## config.mk

```make
export PLATFORM = asap7
export DESIGN_NAME = fp_int_to_fp
export DESIGN_NICKNAME = d
export VERILOG_FILES = /design/src/rtl/fp_int_to_fp.sv
export SDC_FILE = /design/constraint.sdc
export NUM_CORES = 1
export LEC_CHECK = 0
export BUFFER_PORTS_ARGS = -buffer_cell BUFx2_ASAP7_75t_R
export CORE_UTILIZATION = 59
export CORNER = BC
export CTS_CLUSTER_SIZE = 40
export DETAILED_ROUTE_END_ITERATION = 8
export HOLD_SLACK_MARGIN = 2.0
export PLACE_DENSITY = 0.9
export SLEW_MARGIN = 30
export SYNTH_ARGS = -nofsm -noshare
export SYNTH_HDL_FRONTEND = slang
export SYNTH_SLANG_ARGS = --single-unit
```

## constraint.sdc

```tcl
# times in ps, capacitances in fF
create_clock -name clk -period 349 [get_ports clk]
set_clock_uncertainty 15 [all_clocks]
set_input_delay 69.8 -clock clk [delete_from_list [all_inputs] [get_ports clk]]
set_output_delay 69.8 -clock clk [all_outputs]
set_load 5 [all_outputs]
```

## src/rtl/fp_int_to_fp.sv

```systemverilog
// Integer-to-floating-point converter for FCVT.S.W/WU and FCVT.D.W/WU.
// It normalises one bit per cycle and then rounds in a single cycle.
`timescale 1ns/1ps
module fp_int_to_fp #(
    parameter int FLEN = 32
) (
    input  logic            clk,
    input  logic            reset_n,
    input  logic            start,
    input  logic [31:0]     int_operand,
    input  logic            is_unsigned,
    input  logic [2:0]      rounding_mode,
    output logic            busy,
    output logic            done,
    output logic [FLEN-1:0] result,
    output logic            flag_nx,
    output logic [1:0]      dbg_state
);
    // Handshake: start is accepted only on a rising edge where busy=0. busy stays
    // high from the cycle after acceptance through the done cycle. done pulses for
    // one cycle, and result/flag_nx are valid then and hold until the next accepted start.
    typedef enum logic [1:0] {IDLE, NORM, ROUND, DONE} state_t;

    state_t      state;
    logic        sign_q;
    logic [31:0] mag_q;
    logic [5:0]  exp_q;
    logic [2:0]  rm_q;

    logic            in_sign;
    logic [31:0]     in_mag;
    logic [FLEN-1:0] round_res;
    logic            round_nx;

    assign dbg_state = state;
    assign in_sign   = !is_unsigned && int_operand[31];
    assign in_mag    = in_sign ? (~int_operand + 32'd1) : int_operand;

    generate
        if (FLEN == 32) begin : g_single
            logic [22:0] man;
            logic        g_bit;
            logic        s_bit;
            logic        up;
            logic [23:0] man_sum;
            logic [5:0]  exp_r;

            always_comb begin
                man   = mag_q[30:8];
                g_bit = mag_q[7];
                s_bit = |mag_q[6:0];
                case (rm_q)
                    3'b001:  up = 1'b0;
                    3'b010:  up = sign_q && (g_bit || s_bit);
                    3'b011:  up = !sign_q && (g_bit || s_bit);
                    3'b100:  up = g_bit;
                    default: up = g_bit && (s_bit || man[0]);
                endcase
                // A carry out of the mantissa leaves the low 23 bits at zero and bumps the exponent.
                man_sum   = {1'b0, man} + {23'd0, up};
                exp_r     = exp_q + {5'd0, man_sum[23]};
                round_res = {sign_q, {2'b00, exp_r} + 8'd127, man_sum[22:0]};
                round_nx  = g_bit || s_bit;
            end
        end else begin : g_double
            logic unused_dbl;
            assign unused_dbl = ^rm_q;
            // Every 32-bit integer fits in a double mantissa, so the conversion is always exact.
            assign round_res = {sign_q, {5'd0, exp_q} + 11'd1023, mag_q[30:0], 21'd0};
            assign round_nx  = 1'b0;
        end
    endgenerate

    always_ff @(posedge clk or negedge reset_n) begin
        if (!reset_n) begin
            state   <= IDLE;
            busy    <= 1'b0;
            done    <= 1'b0;
            result  <= '0;
            flag_nx <= 1'b0;
            sign_q  <= 1'b0;
            mag_q   <= '0;
            exp_q   <= '0;
            rm_q    <= '0;
        end else begin
            case (state)
                IDLE: begin
                    if (start) begin
                        sign_q <= in_sign;
                        mag_q  <= in_mag;
                        rm_q   <= rounding_mode;
                        exp_q  <= 6'd31;
                        busy   <= 1'b1;
                        if (in_mag == 32'd0) begin
                            result  <= '0;
                            flag_nx <= 1'b0;
                            done    <= 1'b1;
                            state   <= DONE;
                        end else begin
                            state <= NORM;
                        end
                    end
                end
                NORM: begin
                    if (mag_q[31]) begin
                        state <= ROUND;
                    end else begin
                        mag_q <= {mag_q[30:0], 1'b0};
                        exp_q <= exp_q - 6'd1;
                    end
                end
                ROUND: begin
                    result  <= round_res;
                    flag_nx <= round_nx;
                    done    <= 1'b1;
                    state   <= DONE;
                end
                DONE: begin
                    done  <= 1'b0;
                    busy  <= 1'b0;
                    state <= IDLE;
                end
                default: state <= IDLE;
            endcase
        end
    end
endmodule

```

==> results of run 1 <==
[critical path: stages]
cell and delay (ps):
BUFx2_ASAP7_75t_R 14, OR4x1_ASAP7_75t_R 35, OR5x1_ASAP7_75t_R 46, OR3x1_ASAP7_75t_R 26, OA21x2_ASAP7_75t_R 18, XNOR2x2_ASAP7_75t_R 22
AND5x2_ASAP7_75t_R 33, OAI21x1_ASAP7_75t_R 9, BUFx6f_ASAP7_75t_R 21, AO32x1_ASAP7_75t_R 28
[routing by layer]
layer  share of wire [%]  global-route usage [%]  vias up
M1                     -                       -     1924
M2                    32                    23.9     2856
M3                    51                    21.2      387
M4                    13                    3.14       51
M5                   3.6                    3.52        0
M6                     0                       0        0
M7                     0                       0        -
[per-stage QoR]
| step | area, um^2 | total power (W) | setup WS (ps) |
|---|---|---|---|
| after floorplan | 75.4 | 0.00150 | 19.7 |
| after global placement | 81.7 | 0.00162 | 6.92 |
| after detailed placement | 81.7 | 0.00164 | 3.56 |
| after CTS | 83.5 | 0.00186 | 51.5 |
| after global routing | 83.5 | 0.00192 | 43.1 |
| final | 83.5 | 0.00186 | 43.0 |
[where the power goes]
group	switching [W]	internal (W)
clock network	0.000114	0.000116
logic	0.000506	0.000433
registers	0.000164	0.000531
total	0.000784	0.00108
[final timing paths]
| path | to | slack, ps |
|---|---|---|
| worst max register to register | result[15] | 52 |
| max in group asynchronous | dbg_state[1] | 221 |
| min in group asynchronous | result[20] | 26 |
| worst min register to register | result[30] | 24 |
| worst max-delay path | result[5] | 43 |
| worst min-delay path | rm_q[1] | 18 |
[cell type report]
| class | instances | area [um^2] | share of cell area, % |
|---|---|---|---|
| Tie cell | 79 | 3.46 | 4.14 |
| Sequential cell | 79 | 29.9 | 35.9 |
| Multi-Input combinational cell | 319 | 37.1 | 44.5 |
| Tap cell | 80 | 2.33 | 2.79 |
| Timing Repair Buffer | 87 | 6.63 | 7.95 |
| Clock buffer | 14 | 1.65 | 1.97 |
| Inverter | 50 | 2.19 | 2.62 |
| Clock inverter | 2 | 0.146 | 0.175 |
[registers in the layout (all words and copies together), names as in the netlist]
register and count:
busy 1, dbg_state 2, done 1, exp_q 6
flag_nx 1, mag_q 32, result 32, rm_q 3
sign_q 1
[cell usage after synthesis]
cell / count / area, um^2
OR3x1_ASAP7_75t_R: 30 / 2.62
AND4x1_ASAP7_75t_R: 3 / 0.306
OR5x1_ASAP7_75t_R: 6 / 0.700
OR2x2_ASAP7_75t_R: 9 / 0.787
AND5x1_ASAP7_75t_R: 1 / 0.117
OR4x1_ASAP7_75t_R: 14 / 1.43
BUFx3_ASAP7_75t_R: 1 / 0.0875
NOR3x1_ASAP7_75t_R: 2 / 0.321
INVx1_ASAP7_75t_R: 50 / 2.19
NOR2x1_ASAP7_75t_R: 5 / 0.437
AO22x1_ASAP7_75t_R: 7 / 0.919
OR3x2_ASAP7_75t_R: 1 / 0.102
BUFx2_ASAP7_75t_R: 27 / 1.97
OAI22x1_ASAP7_75t_R: 24 / 3.50
OA22x2_ASAP7_75t_R: 9 / 1.31
OAI21x1_ASAP7_75t_R: 25 / 2.92
AND3x1_ASAP7_75t_R: 14 / 1.22
XNOR2x2_ASAP7_75t_R: 27 / 4.33
TIEHIx1_ASAP7_75t_R: 1 / 0.0437
AND2x2_ASAP7_75t_R: 10 / 0.875
AO32x1_ASAP7_75t_R: 22 / 2.57
AOI22x1_ASAP7_75t_R: 1 / 0.146
XOR2x2_ASAP7_75t_R: 23 / 3.69
AND5x2_ASAP7_75t_R: 1 / 0.292
BUFx6f_ASAP7_75t_R: 4 / 0.583
OA21x2_ASAP7_75t_R: 17 / 1.74
AOI21x1_ASAP7_75t_R: 4 / 0.467
OR2x6_ASAP7_75t_R: 1 / 0.175
AO21x1_ASAP7_75t_R: 40 / 3.50
NAND2x1_ASAP7_75t_R: 16 / 1.40
OA211x2_ASAP7_75t_R: 2 / 0.233
NAND3x1_ASAP7_75t_R: 1 / 0.160
DFFASRHQNx1_ASAP7_75t_R: 79 / 29.9
OA31x2_ASAP7_75t_R: 4 / 0.875
[cells by family after synthesis]
kind of cell	after synthesis
buffers and inverters	82
XOR/XNOR	50
flip-flops	79
AND/OR/NAND/NOR	114
other	1
AO/OA/AOI/OAI	155
==> flow_metrics.py, run 1 <==
metrics = {
    "routing": {
        "route.m3.wl_um": 713,
        "first_pass_iters": 4,
        "wirelength_um": 1400,
        "drt-initial-drc-count": 141,
        "wirelength_m2_um": 454,
        "vias_per_cell": 7.35,
        "vias": 5218,
        "route.antenna.remaining_nets": 0,
        "route.detailed.wl_per_inst_um": 1.97,
        "detail_route.drc_violations": 0,
        "wl_m4_um": 179,
    },
    "cts": {
        "cts_hold_repair.buffers": 0,
        "cts_buffers": 9,
        "ctsResizeCount": 0,
        "clk_pin_slew_worst_paths_ps": 17,
        "tritoncts_num_sinks": 79,
        "cts-root-buf": "BUFx4_ASAP7_75t_R",
        "cts_htree_levels": 3,
        "clk_path_buf_depth": 2,
        "postCtsSetupRepairBufs": 0,
        "clock_latency_ps": 48,
        "cts_tree": "done",
    },
    "floorplanning": {
        "floorplan.die.height_um": 13.0,
        "pin_count": 76,
        "core_region_area_um2": 119,
        "die_area_um2": 170,
        "core.rowCount": 40,
        "initial_core_util_pct": 60.5,
        "die_w_um": 13.0,
    },
    "timing": {
        "holdWs_ps": 18.4,
        "slew_violations": 0,
        "fin_crit_sh_pct": 87.7,
        "clock.fmax_ghz": 3.27,
        "worstMarginPinSlew_ps": 131,
        "final.setup.tns_ps": 0,
        "timing.final.hold_violations": 0,
        "rsz0062_at_grt": "false",
        "slew_headroom_pct": 59.0,
        "setup_viol": 0,
        "finalCriticalPeriod_ps": 306,
    },
    "finish": {
        "final_core_utilization_pct": 70.2,
        "diodes": 0,
        "syn_to_final_growth_pct": 16.0,
        "stdcell_count": 710,
        "most-common-layout-cells": "DFFASRHQNx1_ASAP7_75t_R (79), TIEHIx1_ASAP7_75t_R (79), BUFx2_ASAP7_75t_R (77), INVx1_ASAP7_75t_R (50), AO21x1_ASAP7_75t_R (40)",
        "num-fill-cells": 580,
        "post_route_cells_drive_above_1_share_pct": 32.9,
        "nets": 664,
    },
    "logic_synthesis": {
        "synth.cell_area_um2": 72.0,
        "synth-seq-cells": 79,
        "synth_compound_area_share_pct": 25.2,
        "yosys_warnings": 1,
        "synth_fa_ha_area_share_pct": 0,
        "synth_simple_gate_area_share_pct": 15.2,
        "xor_xnor_share_of_the_synthesized_area_pct": 11.1,
        "synth_area_per_cell_um2": 0.150,
        "synth_cell_types": 34,
        "largest_family_of_logic_cells_by_synthesized_area": "compound AO/OA/AOI/OAI gates",
        "post_synth_inst_count": 481,
        "yosysSeqAreaShare_pct": 41.6,
    },
    "power": {
        "power.ir.vdd_worst_v": 0.0145,
        "leakage_nw": 40.2,
        "power-per-cell-area_nw_per_um2": 22300,
    },
    "flow_run": {
        "max_cap_viol_count": 0,
    },
    "critical_path": {
        "worst-endpoint-required_ps": 376,
        "timing_worst_setup_path_type": "in2reg",
        "regToRegStartpoint": "rm_q[0]",
        "critical_path.startpoint": "int_operand[9]",
        "critical_path_peak_fanout": 30,
        "end_kind": "flip-flop",
        "cp-start-kind": "input pin",
        "ff2ff_path_depth": 8,
        "arrival_ps": 333,
    },
    "min_path": {
        "worstHoldStart": "rounding_mode[1]",
        "hold_depth": 2,
        "worst_hold_path_type": "in2reg",
    },
    "placed_design": {
        "gp_congestion": 0.559,
        "place.detailed.hpwl_um": 1100,
        "placement.io_buffers": 75,
        "placed_cells": 694,
    },
    "grt": {
        "first_global_vias": 4820,
        "grt_util_all_layers_pct": 10.5,
        "grt_first_pass_wirelength_um": 2320,
        "globalRouteOverflowTotal": 0,
        "grt_start_max_net_pins": 45,
    },
    "outcome": {
        "status": "finished clean",
    },
}
No activity file was read; power rests on OpenSTA's default activity.
==> inputs of run 2 (changes only) <==
--- a/config.mk
+++ b/config.mk
@@ -5,13 +5,14 @@
 export SDC_FILE = /design/constraint.sdc
 export NUM_CORES = 1
 export LEC_CHECK = 0
+export ABC_AREA = 1
 export BUFFER_PORTS_ARGS = -buffer_cell BUFx2_ASAP7_75t_R
 export CORE_UTILIZATION = 59
 export CORNER = BC
 export CTS_CLUSTER_SIZE = 40
 export DETAILED_ROUTE_END_ITERATION = 8
 export HOLD_SLACK_MARGIN = 2.0
-export PLACE_DENSITY = 0.9
+export PLACE_DENSITY = 0.89
 export SLEW_MARGIN = 30
 export SYNTH_ARGS = -nofsm -noshare
 export SYNTH_HDL_FRONTEND = slang
==> run 2 against run 1 <==
Effect of this change:
- total power up 5.9%
- sequential power down 4.0%
- via count up 9.9%
- maximum frequency down 2.3%
- critical endpoint is now result[28]
- largest power group unchanged
==> flow_metrics.py, run 2 <==
metrics = {
    "outcome": {
        "status": "finished clean",
    },
    "cts": {
        "tritoncts_num_sinks": 79,
        "cts_tree": "done",
        "ctsResizeCount": 0,
        "cts_hold_repair.buffers": 0,
        "clk_pin_slew_worst_paths_ps": 18,
        "cts-root-buf": "BUFx4_ASAP7_75t_R",
        "clock_latency_ps": 47,
        "cts_htree_levels": 3,
        "clk_path_buf_depth": 2,
        "postCtsSetupRepairBufs": 0,
        "cts_buffers": 9,
    },
    "routing": {
        "detail_route.drc_violations": 0,
        "first_pass_iters": 4,
        "wirelength_um": 1480,
        "drt-initial-drc-count": 109,
        "vias_per_cell": 6.62,
        "route.detailed.wl_per_inst_um": 1.71,
        "vias": 5735,
        "route.antenna.remaining_nets": 0,
    },
    "min_path": {
        "hold_depth": 2,
        "worst_hold_path_type": "in2reg",
    },
    "finish": {
        "final-seq-area_um2": 29.9,
        "most-common-layout-cells": "INVx1_ASAP7_75t_R (127), DFFASRHQNx1_ASAP7_75t_R (79), TIEHIx1_ASAP7_75t_R (79), BUFx2_ASAP7_75t_R (75), OAI21x1_ASAP7_75t_R (61)",
        "layout_commonest_cell": "INVx1_ASAP7_75t_R",
        "nets": 817,
        "num-fill-cells": 655,
        "multi_input_area_um2": 42.1,
        "syn_to_final_growth_pct": 15.8,
        "diodes": 0,
        "registers_with_the_highest_flip_flop_counts": "mag_q (32), result (32), exp_q (6)",
        "post_route_cells_drive_above_1_share_pct": 22.6,
    },
    "critical_path": {
        "cp-start-kind": "flip-flop",
        "worst-endpoint-required_ps": 367,
        "critical_path_peak_fanout": 10,
        "arrival_ps": 332,
        "cp_slowest_cell": "DFFASRHQNx1_ASAP7_75t_R",
        "max_stage_delay_ps": 46,
        "ff2ff_path_depth": 15,
        "crit_path_frequent_cell": "NAND2x1_ASAP7_75t_R",
        "end_kind": "flip-flop",
        "timing.reg2reg.setup_slack_ps": 36,
        "worstPathCellList": "NAND2x1, NOR2x1, NAND2x1, OAI21x1, AOI21x1, NAND2x1, NOR2x2, NAND2x1, NAND2x1, NOR2x2, AOI21x1, NOR2x1, AOI21x1, OAI21x1, NAND2x1",
        "timing_worst_setup_path_type": "reg2reg",
    },
    "timing": {
        "slew_violations": 0,
        "setup_viol": 0,
        "slew_headroom_pct": 60.1,
        "worstMarginPinSlew_ps": 128,
        "final.setup.tns_ps": 0,
        "finalCriticalPeriod_ps": 313,
        "timing.final.hold_violations": 0,
        "fin_crit_sh_pct": 89.8,
        "rsz0062_at_grt": "false",
        "clock.fmax_ghz": 3.19,
        "holdWs_ps": 18.9,
    },
    "grt": {
        "grt_start_max_net_pins": 45,
        "first_global_vias": 5422,
        "grt_util_all_layers_pct": 10.4,
        "globalRouteOverflowTotal": 0,
        "grt_first_pass_wirelength_um": 2500,
    },
    "logic_synthesis": {
        "ys_top_cells_by_area": "DFFASRHQNx1_ASAP7_75t_R (38%), OAI21x1_ASAP7_75t_R (9.0%), INVx1_ASAP7_75t_R (7.0%)",
        "leading_cell_type_by_number_of_instances_after_synthesis": "INVx1_ASAP7_75t_R",
        "yosysSeqAreaShare_pct": 37.8,
        "yosys_warnings": 1,
        "synth_ff_type": "DFFASRHQNx1_ASAP7_75t_R",
        "synth_area_per_cell_um2": 0.128,
        "post_synth_inst_count": 622,
        "synth_cell_types": 35,
        "post-synth-top-area-fraction_pct": 37.8,
        "synth.cell_area_um2": 79.3,
        "synthDominantAreaCellType": "DFFASRHQNx1_ASAP7_75t_R",
        "synthTopCellsByCount": "INVx1_ASAP7_75t_R (127), DFFASRHQNx1_ASAP7_75t_R (79), OAI21x1_ASAP7_75t_R (61)",
        "synth-seq-cells": 79,
        "async_flop_share_pct": 100,
    },
    "power": {
        "leakage_nw": 43.4,
        "power.ir.vdd_worst_v": 0.00627,
        "comb_power_share_pct": 54.6,
        "total_switching_power_w": 0.000895,
        "power_frac_seq_pct": 33.8,
        "clkPwrFrac_pct": 11.6,
        "cell_internal_pwr_w": 0.00108,
        "power-per-cell-area_nw_per_um2": 21500,
        "power.switching_fraction_pct": 45.4,
    },
    "placed_design": {
        "place.detailed.hpwl_um": 1240,
        "gp_congestion": 0.549,
        "placement.io_buffers": 75,
    },
    "floorplanning": {
        "pin_count": 76,
        "initial_core_util_pct": 60.5,
        "core_region_area_um2": 131,
        "floorplan.die.height_um": 13.6,
        "die_area_um2": 185,
        "core.rowCount": 42,
        "die_w_um": 13.6,
    },
    "flow_run": {
        "max_cap_viol_count": 0,
    },
}
-- run 2: cell count changes after synthesis, sizes merged, moves of 25 or more --
cell   before  now
XNOR2      27    2
OR3        31    1
AO221       0   26
OAI21      25   61
INV        50  127
NOR2        5   58
NAND2      16   50
-- run 2: critical path, delay by kind of cell, from the launching register on --
kind               cells  cell delay (ps)
DFF                    1               46
and+or+nand+nor       10              168
AOI/OAI and AO/OA      5               66
-- run 2: power groups by stage --
stage	Combinational, W	Clock, W	Sequential (W)
after floorplan	0.000920	0	0.000656
after global placement	0.00105	0	0.000673
after detailed placement	0.00107	0	0.000678
after CTS	0.00107	0.000229	0.000668
after global routing	0.00112	0.000238	0.000677
final	0.00108	0.000229	0.000667
-- run 2: worst paths after layout --
check,from,end
worst min register to register,result[26],result[26]
min in group asynchronous,reset_n,mag_q[4]
worst max-delay path,mag_q[4],result[28]
max in group asynchronous,reset_n,result[18]
worst max register to register,mag_q[4],result[28]
worst min-delay path,rounding_mode[0],rm_q[0]
-- run 2: cells by family after synthesis --
group	share of synthesized area (%)
compound gates	24.4
xor+xnor	3.47
buf+inv	9.12
flops	37.8
other cells	0.0551
simple gates	25.2
-- run 2: stage by stage --
stage / std cells / utilization [%] / setup WS [ps] / instance area, um^2 / power [W]
after global placement: 851 / 68.7 / 12.1 / 90.0 / 0.00172
after detailed placement: 851 / 68.7 / 7.76 / 90.0 / 0.00175
final: 866 / 70.1 / 35.8 / 91.8 / 0.00197
after floorplan: 700 / - / 20.5 / 82.7 / 0.00158
after CTS: 866 / 70.1 / 37.7 / 91.8 / 0.00197
after global routing: 866 / 70.1 / 19.9 / 91.8 / 0.00204
-- run 2: layout make-up --
cell class	instances	area share (%)
clock buffers	13	1.76
multi-input cells	396	45.8
inverters	127	6.05
well taps	84	2.67
tie cells	79	3.76
repair buffers	86	7.13
flip-flops and latches	79	32.6
clock inverters	2	0.175
-- run 2: metal layers --
layer	GRT usage [%]	part of all wire (%)	wire length (um)	up-vias
M6	0	0	0	0
M1	-	-	-	2263
M5	2.82	2.8	41	0
M3	21.3	51	752	407
M4	2.57	12	181	46
M7	0	0	0	-
M2	24.0	34	509	3019
==> inputs of run 3 (changes only) <==
--- a/config.mk
+++ b/config.mk
@@ -7,12 +7,12 @@
 export LEC_CHECK = 0
 export ABC_AREA = 1
 export BUFFER_PORTS_ARGS = -buffer_cell BUFx2_ASAP7_75t_R
-export CORE_UTILIZATION = 59
+export CORE_UTILIZATION = 56
 export CORNER = BC
 export CTS_CLUSTER_SIZE = 40
 export DETAILED_ROUTE_END_ITERATION = 8
 export HOLD_SLACK_MARGIN = 2.0
-export PLACE_DENSITY = 0.89
+export PLACE_DENSITY = 0.78
 export SLEW_MARGIN = 30
 export SYNTH_ARGS = -nofsm -noshare
 export SYNTH_HDL_FRONTEND = slang
==> constraint.sdc (replaced) <==
# times in ps, capacitances in fF
create_clock -name clk -period 349 [get_ports clk]
set_clock_uncertainty 15 [all_clocks]
set_input_delay 17.45 -clock clk [delete_from_list [all_inputs] [get_ports clk]]
set_output_delay 17.45 -clock clk [all_outputs]
set_load 5 [all_outputs]
==> run 3 against run 2 <==
Effect of this change:
- combinational power rose by 4%
- worst hold slack got worse by 15 ps
- first-iteration DRC count rose by 4.6%
- wire length rose by 4.2%
- via count rose by 6.0%
- largest cell class unchanged
==> flow_metrics.py, run 3 (same netlist as run 2, synthesis figures left out) <==
metrics = {
    "outcome": {
        "status": "finished clean",
    },
    "cts": {
        "cts_buffers": 9,
        "clk_pin_slew_worst_paths_ps": 18,
        "cts-root-buf": "BUFx4_ASAP7_75t_R",
        "clock_latency_ps": 47,
        "postCtsSetupRepairBufs": 0,
        "cts_tree": "done",
        "tritoncts_num_sinks": 79,
        "ctsResizeCount": 0,
        "clk_path_buf_depth": 2,
        "cts_hold_repair.buffers": 73,
        "cts_htree_levels": 3,
    },
    "finish": {
        "layout_commonest_cell": "BUFx2_ASAP7_75t_R",
        "registers_with_the_highest_flip_flop_counts": "mag_q (32), result (32), exp_q (6)",
        "diodes": 0,
        "nets": 893,
        "stdcell_count": 943,
        "most-common-layout-cells": "BUFx2_ASAP7_75t_R (151), INVx1_ASAP7_75t_R (127), DFFASRHQNx1_ASAP7_75t_R (79), TIEHIx1_ASAP7_75t_R (79), OAI21x1_ASAP7_75t_R (61)",
        "syn_to_final_growth_pct": 22.4,
        "post_route_cells_drive_above_1_share_pct": 29.4,
    },
    "placed_design": {
        "gp_congestion": 0.537,
        "place.detailed.hpwl_um": 1200,
        "placement.setup.worst_slack_ps": 32.4,
        "placement.io_buffers": 75,
        "placed_cells": 854,
    },
    "grt": {
        "grt_util_all_layers_pct": 10.2,
        "first_global_vias": 5674,
        "grt_start_max_net_pins": 43,
        "globalRouteOverflowTotal": 0,
        "grt_first_pass_wirelength_um": 2590,
    },
    "floorplanning": {
        "die_area_um2": 193,
        "initial_core_util_pct": 57.8,
        "pin_count": 76,
        "core.rowCount": 43,
        "floorplan.die.height_um": 13.9,
        "core_region_area_um2": 137,
        "die_w_um": 13.9,
    },
    "critical_path": {
        "cp-start-kind": "flip-flop",
        "worst-endpoint-required_ps": 369,
        "cp_slowest_cell": "DFFASRHQNx1_ASAP7_75t_R",
        "timing_worst_setup_path_type": "reg2reg",
        "worstPathCellList": "NAND2x1, NOR2x1, NAND2x1, OAI21x1, AOI21x1, NAND2x1, NOR2x2, NAND2x1, NAND2x1, NOR2x2, AOI21x1, NOR2x1, AOI21x1, OAI21x1, NAND2x1",
        "arrival_ps": 340,
        "max_stage_delay_ps": 47,
        "crit_path_frequent_cell": "NAND2x1_ASAP7_75t_R",
        "reg2reg_to": "result[28]",
        "end_kind": "flip-flop",
        "timing.reg2reg.setup_slack_ps": 30,
        "ff2ff_path_depth": 15,
        "critical_path_peak_fanout": 10,
        "regToRegStartpoint": "mag_q[0]",
    },
    "timing": {
        "rsz0062_at_grt": "false",
        "clock.fmax_ghz": 3.13,
        "fin_crit_sh_pct": 91.5,
        "setup_viol": 0,
        "slew_violations": 0,
        "holdWs_ps": 3.69,
        "final.setup.tns_ps": 0,
        "finalCriticalPeriod_ps": 319,
        "timing.final.hold_violations": 0,
        "worstMarginPinSlew_ps": 148,
        "slew_headroom_pct": 53.9,
        "postLayoutSetupSlackWorst_ps": 29.7,
    },
    "min_path": {
        "min_to": "mag_q[20]",
        "worst_hold_path_type": "in2reg",
        "hold_depth": 4,
        "worstHoldStart": "int_operand[20]",
    },
    "routing": {
        "wirelength_um": 1550,
        "vias_per_cell": 6.45,
        "first_pass_iters": 4,
        "route.antenna.remaining_nets": 0,
        "vias": 6080,
        "drt-initial-drc-count": 114,
        "detail_route.drc_violations": 0,
        "route.detailed.wl_per_inst_um": 1.64,
    },
    "power": {
        "leakage_nw": 46.6,
        "power-per-cell-area_nw_per_um2": 20400,
        "power.ir.vdd_worst_v": 0.00579,
    },
    "flow_run": {
        "max_cap_viol_count": 0,
    },
}
## run 3: cell types whose count changed in the layout (fill, tap and decap cells not counted)
cell / previous run / this run
BUFx2_ASAP7_75t_R: 75 / 151
BUFx8_ASAP7_75t_R: 4 / 1
INVx4_ASAP7_75t_R: 1 / 2
BUFx3_ASAP7_75t_R: 9 / 10
## run 3: where the power goes
part	internal [W]	switching (W)	total (W)
combinational	0.000454	0.000664	0.00112
sequential	0.000537	0.000124	0.000661
clock	0.0000831	0.000115	0.000198
## run 3: area by class of cell
type | instances | area (um^2)
fill | 719 | 40.2
sequential | 79 | 29.9
inverter | 127 | 5.55
tie | 79 | 3.46
clock inverter | 3 | 0.248
multi-input combinational | 396 | 42.1
tap | 86 | 2.51
clock buffer | 11 | 1.17
timing repair buffer | 162 | 12.1
## run 3: how the worst max path moves through the flow
stage | startpoint | endpoint | cells past startpoint
after CTS | rm_q[0] | result[28] | 14
after detailed placement | mag_q[0] | result[28] | 15
final | mag_q[0] | result[28] | 15
after global routing | rm_q[0] | result[28] | 14
after floorplan | rm_q[0] | result[28] | 14
after global placement | rm_q[0] | result[28] | 14
## run 3: per-layer routing
layer / track usage (%) / routed length [um] / vias to the layer above / share of wire [%]
M5: 2.68 / 36 / 0 / 2.3
M2: 24.1 / 568 / 3228 / 37
M3: 20.4 / 773 / 400 / 50
M7: 0 / 0 / - / 0
M4: 2.73 / 169 / 39 / 11
M6: 0 / 0 / 0 / 0
M1: - / - / 2413 / -
## run 3: through the flow
step | area [um^2] | power [W] | util, %
final | 97.1 | 0.00198 | 70.7
after global routing | 97.1 | 0.00205 | 70.7
after CTS | 96.9 | 0.00198 | 70.6
after detailed placement | 90.2 | 0.00176 | 65.7
after global placement | 90.2 | 0.00174 | 65.7
after floorplan | 82.7 | 0.00158 | -
## run 3: worst max-delay path: cells and delay by family (launching register included)
kind,cells,cell delay [ps]
AO/OA/AOI/OAI,5,74
flip-flops,1,47
AND/OR/NAND/NOR,10,168
